===== config.mk =====
export PLATFORM = ihp-sg13g2
export DESIGN_NAME = muldiv_iter_flat
export DESIGN_NICKNAME = d
export VERILOG_FILES = /design/src/rtl/muldiv_pkg.sv /design/src/rtl/muldiv_iter_if.sv /design/src/rtl/muldiv_iter.sv /design/src/flat_wrapper.sv
export SDC_FILE = /design/constraint.sdc
export NUM_CORES = 1
export LEC_CHECK = 0
export BUFFER_PORTS_ARGS = -buffer_cell sg13g2_buf_2
export CORE_MARGIN = 22
export CORE_UTILIZATION = 48
export DETAILED_ROUTE_END_ITERATION = 8
export PLACE_DENSITY_LB_ADDON = 0.08
export SLEW_MARGIN = 20
export SYNTH_ARGS = -nofsm -noshare
export SYNTH_HDL_FRONTEND = slang
export SYNTH_SLANG_ARGS = --single-unit

===== constraint.sdc =====
create_clock -name clk -period 3.1 [get_ports clk]
set_input_delay 0.62 -clock clk [delete_from_list [all_inputs] [get_ports clk]]
set_output_delay 0.62 -clock clk [all_outputs]
set_load 0.1 [all_outputs]

===== src/rtl/muldiv_pkg.sv =====
// Shared types and constants for the iterative multiply/divide engine.
package muldiv_pkg;

  typedef enum logic [1:0] {IDLE, RUN, DONE} muldiv_state_t;

  localparam logic OP_DIV   = 1'b0;
  localparam logic OP_MUL   = 1'b1;
  localparam int   F_OP_BIT = 1;

endpackage


===== src/rtl/muldiv_iter_if.sv =====
// Request/result bundle between a mul/div client (master) and the engine (slave).
interface muldiv_iter_if #(parameter int N = 4);

  logic         start;
  logic [3:0]   F;
  logic [N-1:0] a;
  logic [N-1:0] b;
  logic         busy;
  logic         done;
  logic [N-1:0] hi;
  logic [N-1:0] lo;
  logic         dbz;

  modport master (output start, F, a, b, input busy, done, hi, lo, dbz);
  modport slave  (input start, F, a, b, output busy, done, hi, lo, dbz);

endinterface


===== src/rtl/muldiv_iter.sv =====
// Radix-2 sequential unsigned multiply (shift-add) / divide (restoring), one bit per clock.
// Results land in separate HI/LO registers that hold their value while the next operation runs.
module muldiv_iter
  import muldiv_pkg::*;
#(
  parameter int N = 4
) (
  input logic          clk,
  input logic          reset,
  muldiv_iter_if.slave bus
);

  localparam int CW = $clog2(N + 1);

  muldiv_state_t  state, state_nxt;
  logic [CW-1:0]  count, count_nxt;
  logic           op_w, op_nxt;
  logic [N-1:0]   b_w, b_nxt;
  logic [2*N-1:0] acc, acc_nxt;
  logic [N-1:0]   rem, rem_nxt;
  logic [N-1:0]   quo, quo_nxt;
  logic [N-1:0]   hi_r, hi_nxt;
  logic [N-1:0]   lo_r, lo_nxt;
  logic           dbz_r, dbz_nxt;

  logic           accept;
  logic [N:0]     mul_sum;
  logic [2*N-1:0] mul_acc;
  logic [N:0]     div_sh;
  logic [N+1:0]   div_t;
  logic           div_ok;
  logic [N-1:0]   div_rem;
  logic [N-1:0]   div_quo;

  assign accept = bus.start && (state == IDLE || state == DONE);

  // Shift-add step: the carry out of the upper half is the extra MSB shifted back in.
  assign mul_sum = {1'b0, acc[2*N-1:N]} + (acc[0] ? {1'b0, b_w} : {(N+1){1'b0}});
  assign mul_acc = {mul_sum, acc[N-1:1]};

  // Restoring step: one spare bit beyond the shifted remainder keeps the sign unambiguous.
  assign div_sh  = {rem, quo[N-1]};
  assign div_t   = {1'b0, div_sh} - {2'b00, b_w};
  assign div_ok  = ~div_t[N+1];
  assign div_rem = div_ok ? div_t[N-1:0] : div_sh[N-1:0];
  assign div_quo = {quo[N-2:0], div_ok};

  always_comb begin
    state_nxt = state;
    count_nxt = count;
    op_nxt    = op_w;
    b_nxt     = b_w;
    acc_nxt   = acc;
    rem_nxt   = rem;
    quo_nxt   = quo;
    hi_nxt    = hi_r;
    lo_nxt    = lo_r;
    dbz_nxt   = dbz_r;

    case (state)
      IDLE, DONE: begin
        if (accept) begin
          op_nxt    = bus.F[F_OP_BIT];
          b_nxt     = bus.b;
          count_nxt = '0;
          dbz_nxt   = 1'b0;
          acc_nxt   = {{N{1'b0}}, bus.a};
          rem_nxt   = '0;
          quo_nxt   = bus.a;
          if (bus.F[F_OP_BIT] == OP_DIV && bus.b == '0) begin
            // Divide by zero skips the iterations and reports immediately.
            state_nxt = DONE;
            hi_nxt    = bus.a;
            lo_nxt    = '1;
            dbz_nxt   = 1'b1;
          end else begin
            state_nxt = RUN;
          end
        end else begin
          state_nxt = IDLE;
        end
      end

      RUN: begin
        count_nxt = count + CW'(1);
        if (op_w == OP_MUL) begin
          acc_nxt = mul_acc;
        end else begin
          rem_nxt = div_rem;
          quo_nxt = div_quo;
        end
        if (count == CW'(N - 1)) begin
          state_nxt = DONE;
          if (op_w == OP_MUL) begin
            hi_nxt = mul_acc[2*N-1:N];
            lo_nxt = mul_acc[N-1:0];
          end else begin
            hi_nxt = div_rem;
            lo_nxt = div_quo;
          end
        end
      end

      default: state_nxt = IDLE;
    endcase
  end

  always_ff @(posedge clk) begin
    op_w <= op_nxt;
    b_w  <= b_nxt;
    acc  <= acc_nxt;
    rem  <= rem_nxt;
    quo  <= quo_nxt;
    if (reset) begin
      state <= IDLE;
      count <= '0;
      hi_r  <= '0;
      lo_r  <= '0;
      dbz_r <= 1'b0;
    end else begin
      state <= state_nxt;
      count <= count_nxt;
      hi_r  <= hi_nxt;
      lo_r  <= lo_nxt;
      dbz_r <= dbz_nxt;
    end
  end

  assign bus.busy = (state == RUN);
  assign bus.done = (state == DONE);
  assign bus.hi   = hi_r;
  assign bus.lo   = lo_r;
  assign bus.dbz  = dbz_r;

endmodule


===== src/flat_wrapper.sv =====
// flat-port wrapper written by rule: the top's interface ports become plain ports
module muldiv_iter_flat import muldiv_pkg::*;
#(
  parameter int N = 4
)
  (clk, reset, bus_start, bus_F, bus_a, bus_b, bus_busy, bus_done, bus_hi, bus_lo, bus_dbz);
  muldiv_iter_if #(.N(N)) bus_i ();
  input logic clk;
  input logic reset;
  input wire logic [$bits(bus_i.start)-1:0] bus_start;
  input wire logic [$bits(bus_i.F)-1:0] bus_F;
  input wire logic [$bits(bus_i.a)-1:0] bus_a;
  input wire logic [$bits(bus_i.b)-1:0] bus_b;
  output wire logic [$bits(bus_i.busy)-1:0] bus_busy;
  output wire logic [$bits(bus_i.done)-1:0] bus_done;
  output wire logic [$bits(bus_i.hi)-1:0] bus_hi;
  output wire logic [$bits(bus_i.lo)-1:0] bus_lo;
  output wire logic [$bits(bus_i.dbz)-1:0] bus_dbz;
  assign bus_i.start = bus_start;
  assign bus_i.F = bus_F;
  assign bus_i.a = bus_a;
  assign bus_i.b = bus_b;
  assign bus_busy = bus_i.busy;
  assign bus_done = bus_i.done;
  assign bus_hi = bus_i.hi;
  assign bus_lo = bus_i.lo;
  assign bus_dbz = bus_i.dbz;
  muldiv_iter #(.N(N)) u_core (.clk(clk), .reset(reset), .bus(bus_i));
endmodule

==> metrics.md, run 1 <==
| Metric | Value |
|---|---|
| CTS H-Tree Depth | `3` |
| MaxCap Viol Count | `0` |
| Worst slew pin tran | `471 ps` |
| Seq/Total Area, Yosys | `0.464` |
| Max-fanout violation count | `0` |
| DRT Metal2 WL | `3.59 mm` |
| Postcts setup bufs | `0` |
| Die Area | `17400 sq um` |
| CP endpoint kind | `register` |
| Hold_buf cts | `0` |
| Gates resized, CTS repair | `0` |
| Placed Cells | `303` |
| Mapped Area | `3690 sq um` |
| Status | `finished, final reports clean` |
| Grt ovf | `0` |
| Die H | `132 um` |
| RD Place Congestion | `0.488` |
| Aggregate routed wire length | `6.97 mm` |
| # IOs | `26` |
| Max frequency | `623 MHz` |
| Final Hold Fails | `0` |
| Req. time, crit path | `3180 ps` |
| Setup TNS Final | `0 ps` |
| Most area-consuming cells after synthesis | `dfrbpq_1 (46%), o21ai_1 (6.1%), nand2_1 (5.9%)` |
| CP Launch Type | `primary input` |
| Pleak | `221 nW` |
| Period minus WS final | `1600 ps` |
| Maximum clock insertion buffer count | `2` |
| CP Class | `in -> reg` |
| All-layer global routing usage | `0.0588` |
| Clock Latency Late Sink | `220 ps` |
| Critical path cell sequence | `buf_2, nand2b_1, nor3_1, nor2_1, buf_1, a221oi_1` |
| Area leader, netlist | `dfrbpq_1` |
| Initial DRC count | `116` |
| Vias in the first global route | `1918` |
| FF+latch count, synth | `35` |
| Slew Limit Fails | `0` |
| Peak supply drop | `2500 uV` |
| Synth Instances | `244` |
| CP bufs+invs | `2` |
| Final hold slack | `303 ps` |
| Critical path's slowest cell | `nor3_1` |
| Vias per cell | `5.70` |
| Crit-path max cell delay | `250 ps` |
| Worst rel slew slack | `0.812` |
| Initial Utilization | `0.486` |
| Tap Cells | `0` |
| # setup viols final | `0` |
| Worst-path maximum fanout | `8` |
| Area growth, synth to finish | `15.9%` |
| Die width | `132 um` |
| Pwr per Cell Area | `267 nW/um^2` |
| Global-route wire length before repair | `11.4 mm` |
| N_diodes | `0` |
| Worst hold path type | `reg -> reg` |
| Port Buf Inserts | `22` |
| Layout cell share with drive strength beyond 1 | `0.110` |
| Crit share post-route | `0.517` |
| WL per Instance | `22.0 um` |
| WP data arrival | `1680 ps` |
| Num CTS Buffers | `9` |
| Pin count of the biggest net entering global routing | `9` |
| # DRC | `0` |
| Netlist cell types | `33` |
| Top Family by Delay on Critical Path | `simple AND/OR/NAND/NOR gates` |
| Metal3 wire len | `3.21 mm` |
| Syn avg cell area | `15.1 sq um` |
| Final Skew | `5.83 ps` |
| NumNets Final | `329` |
| Metal4 WL | `169 um` |
| Share of the synthesized area in the top cell type | `0.464` |
| Number of routed nets with antenna violations | `0` |
| CTS Root Cell | `buf_4` |
| Num rows | `23` |
| YS warnings | `1` |
| Unrepaired setup endpoints after global routing | `false` |
| HPWL after detailed placement | `5.56 mm` |
| Fin cells | `317` |
| Vias post-DR | `1806` |
| Core box area | `7600 sq um` |
| Initial antenna violation count | `0` |
| Number of clock sinks | `35` |
| Clock-pin slew on the worst setup and hold paths | `40 ps` |
| Final Util | `0.564` |
| CTS tree | `done` |
| Initial DRT Pass Iterations | `4` |
metal layers:
metal   track usage  share of wire  vias up
Metal1            -              -      984
Metal2        0.147           0.51      779
Metal3       0.0942           0.46       43
Metal4            0          0.024        0
Metal5            0              0        -
cell families after synthesis:
| kind of cell | after synthesis | share of synthesized area |
|---|---|---|
| XOR/XNOR | 6 | 0.0236 |
| buffers and inverters | 25 | 0.0521 |
| AO/OA/AOI/OAI | 61 | 0.175 |
| multiplexers | 5 | 0.0246 |
| AND/OR/NAND/NOR | 111 | 0.259 |
| other | 1 | 0.00196 |
| flip-flops | 35 | 0.464 |
layout make-up:
class / count / area, sq um
inverter: 17 / 94.3
fill: 448 / 3310
tie: 35 / 254
timing repair buffer: 33 / 279
clock buffer: 9 / 131
sequential: 35 / 1710
multi-input combinational: 183 / 1780
clock inverter: 5 / 27.2
worst min-delay path, stage by stage (launching register included):
cell and delay [ps]:
dfrbpq_1 180, inv_1 30, a221oi_1 60
Yosys cell counts:
master / instances
a21o_1: 5
a21oi_1: 16
a221oi_1: 13
a22oi_1: 2
and2_1: 8
and3_1: 2
and4_1: 1
buf_1: 5
buf_4: 1
buf_8: 2
dfrbpq_1: 35
inv_1: 16
inv_2: 1
mux2_1: 5
nand2_1: 30
nand2_2: 1
nand2b_1: 7
nand2b_2: 1
nand3_1: 5
nand3b_1: 4
nand4_1: 1
nor2_1: 29
nor2b_1: 5
nor2b_2: 1
nor3_1: 11
nor4_1: 1
o21ai_1: 25
or2_1: 1
or3_1: 1
or4_1: 2
tiehi: 1
xnor2_1: 4
xor2_1: 2
power breakdown:
part / internal (mW) / switching [mW]
sequential: 0.674 / 0.0355
clock: 0.111 / 0.113
combinational: 0.0812 / 0.125
metrics by stage:
stage          setup slack (ps)  area (sq um)  total power, mW
2_1_floorplan              1580          3940            0.871
3_3_place_gp               1230          4120            0.917
3_5_place_dp               1230          4120            0.921
4_1_cts                    1460          4280             1.15
5_1_grt                    1390          4280             1.20
6_report                   1500          4280             1.14
registers in the layout, summed over array words and instances (netlist names):
name and count:
u_core.bus.lo 4, u_core.b_w 4, u_core.state 2, u_core.bus.hi 4, u_core.op_w 1, u_core.count 3
u_core.acc 8, u_core.bus.dbz 1, u_core.quo 4, u_core.rem 4
path summary, 6_finish.rpt:
path / from / end / slack (ps) / cells past startpoint
worst min register to register: u_core.bus.hi[0] / u_core.bus.hi[0] / 300 / 2
worst max-delay path: bus_start / u_core.bus.lo[0] / 1500 / 6
worst max register to register: u_core.b_w[0] / u_core.bus.hi[0] / 1610 / 6
worst min-delay path: u_core.bus.hi[0] / u_core.bus.hi[0] / 300 / 2
cell usage in the layout (no fill, tap or decap), types with 4 or more instances in the layout:
master	n
and2_1	8
o21ai_1	25
a221oi_1	13
buf_1	11
xnor2_1	4
buf_4	9
tiehi	35
a21oi_1	16
nor2_1	29
dfrbpq_1	35
nand2_1	30
nor3_1	11
inv_1	21
nand3_1	5
buf_2	22
nand3b_1	4
nor2b_1	5
nand2b_1	7
mux2_1	5
a21o_1	5
Power figures use the tool's default switching activity.
==> run 2, diff against run 1 <==
==> constraint.sdc (replaced) <==
create_clock -name clk -period 1.5 [get_ports clk]
set_input_delay 0.3 -clock clk [delete_from_list [all_inputs] [get_ports clk]]
set_output_delay 0.3 -clock clk [all_outputs]
set_load 0.1 [all_outputs]
==> run 2 against run 1 <==
Core utilization grew 0.43 points; clock power increased by 100%; register-to-register slack lost 1400 ps; count of clock-buffer cells in the layout stayed put; sequential power grew 110%; final cell count is 1.3% higher; critical endpoint is now u_core.bus.hi[0]; largest cell class unchanged; highest routed layer unchanged.
==> metrics.md, run 2 (synthesis results as in run 1) <==
| Metric | Value |
|---|---|
| CP Class | `reg -> reg` |
| CP Capture Point | `u_core.bus.hi[0]` |
| Metal3 wire len | `3.18 mm` |
| Peak supply drop | `4080 uV` |
| Num rows | `23` |
| # setup viols final | `0` |
| Unrepaired setup endpoints after global routing | `false` |
| Area growth, synth to finish | `16.7%` |
| CP endpoint kind | `register` |
| Max-fanout violation count | `0` |
| Clock Latency Late Sink | `220 ps` |
| Most frequent cells in the layout | `tiehi (35), dfrbpq_1 (34), nand2_1 (30)` |
| Internal power | `1.80 mW` |
| Commonest non-fill, non-tap cell in the layout | `tiehi` |
| Pwr per Cell Area | `547 nW/um^2` |
| Vias in the first global route | `1899` |
| Initial DRC count | `89` |
| Period minus WS final | `1320 ps` |
| Clock power frac | `0.194` |
| CP Launch Type | `register` |
| RD Place Congestion | `0.488` |
| Core box area | `7600 sq um` |
| Worst rel slew slack | `0.852` |
| Number of routed nets with antenna violations | `0` |
| Sequential fraction of design power | `0.623` |
| Max frequency | `760 MHz` |
| Num CTS Buffers | `9` |
| Die Area | `17400 sq um` |
| Most flop-heavy register | `u_core.acc` |
| Maximum clock insertion buffer count | `2` |
| Final Hold Fails | `0` |
| Status | `finished, final reports clean` |
| Worst-path maximum fanout | `6` |
| Postcts setup bufs | `0` |
| NumNets Final | `333` |
| R2R Path End | `u_core.bus.hi[0]` |
| Total design power | `2.36 mW` |
| Global-route wire length before repair | `11.7 mm` |
| Initial DRT Pass Iterations | `4` |
| All-layer global routing usage | `0.0597` |
| Die width | `132 um` |
| Logic pwr share | `0.183` |
| # DRC | `0` |
| Layout cell share with drive strength beyond 1 | `0.115` |
| WL per Instance | `22.3 um` |
| Setup ws final | `184 ps` |
| DRT Metal2 WL | `3.85 mm` |
| CTS tree | `done` |
| Port Buf Inserts | `22` |
| MaxCap Viol Count | `0` |
| Reg2reg start | `u_core.b_w[2]` |
| Pleak | `220 nW` |
| CTS Root Cell | `buf_4` |
| Metal4 WL | `132 um` |
| Clock-pin slew on the worst setup and hold paths | `40 ps` |
| Aggregate routed wire length | `7.16 mm` |
| FF-to-FF path depth | `6` |
| Switching Fraction | `0.238` |
| Crit share post-route | `0.877` |
| WP data arrival | `1400 ps` |
| Setup TNS Final | `0 ps` |
| Top sig layer | `Metal4` |
| Max FFs per register | `8` |
| R2r setup slk | `180 ps` |
| Tap Cells | `0` |
| # IOs | `26` |
| N_diodes | `0` |
| CTS H-Tree Depth | `3` |
| Slew Limit Fails | `0` |
| Pin count of the biggest net entering global routing | `9` |
| Final Skew | `5.65 ps` |
| Vias post-DR | `1825` |
| Vias per cell | `5.69` |
| HPWL after detailed placement | `5.72 mm` |
| Number of clock sinks | `35` |
| Grt ovf | `0` |
| Worst slew pin tran | `371 ps` |
| Switch Pwr | `0.563 mW` |
| Die H | `132 um` |
| Initial Utilization | `0.486` |
| Setup Slack @ Placement | `82.9 ps` |
| Crit path launch | `u_core.b_w[2]` |
| Req. time, crit path | `1580 ps` |
| Worst hold path type | `in -> reg` |
| Initial antenna violation count | `0` |
run 2: critical path: stages (launching register included):
cell	delay [ps]
dfrbpq_1	240
nand2b_1	110
nand2_1	80
a221oi_1	350
o21ai_1	130
a21o_1	150
a221oi_1	120
run 2: timing repair:
action / 4_1_cts / 5_1_grt
setup endpoints to repair: 0 / 1
hold buffers: 0 / 0
gates resized for setup: 0 / 1
run 2: metal layers:
layer,global-route usage,vias to the layer above
Metal3,0.0920,32
Metal4,0,0
Metal1,-,989
Metal2,0.155,804
Metal5,0,-
run 2: worst min path at each step:
stage / endpoint / from / cells after the start
finish: u_core.b_w[1] / bus_b[1] / 3
CTS: u_core.b_w[0] / bus_b[0] / 3
detailed placement: u_core.bus.hi[0] / u_core.bus.hi[0] / 2
global placement: u_core.bus.hi[0] / u_core.bus.hi[0] / 2
global route: u_core.b_w[1] / bus_b[1] / 3
floorplan: u_core.acc[3] / u_core.acc[3] / 2
run 2: power groups by stage:
| stage | registers, mW | clock network [mW] | logic, mW |
|---|---|---|---|
| floorplan | 1.47 | 0 | 0.334 |
| global route | 1.48 | 0.511 | 0.480 |
| global placement | 1.48 | 0 | 0.421 |
| CTS | 1.47 | 0.464 | 0.427 |
| detailed placement | 1.49 | 0 | 0.425 |
| finish | 1.47 | 0.457 | 0.432 |
run 2: final cells by class:
cell class                      instances  area, sq um
Timing Repair Buffer                   37          310
Fill cell                             430         3280
Clock buffer                            9          131
Inverter                               17         94.3
Clock inverter                          5         27.2
Tie cell                               35          254
Multi-Input combinational cell        183         1780
Sequential cell                        35         1720
run 2: per-stage QoR:
step	hold WS (ps)	cells	cell area, sq um	utilization
after floorplan	273	278	3940	-
after detailed placement	294	307	4150	0.547
after CTS	244	321	4310	0.568
final	250	321	4310	0.568
after global placement	294	307	4150	0.547
after global routing	234	321	4310	0.568
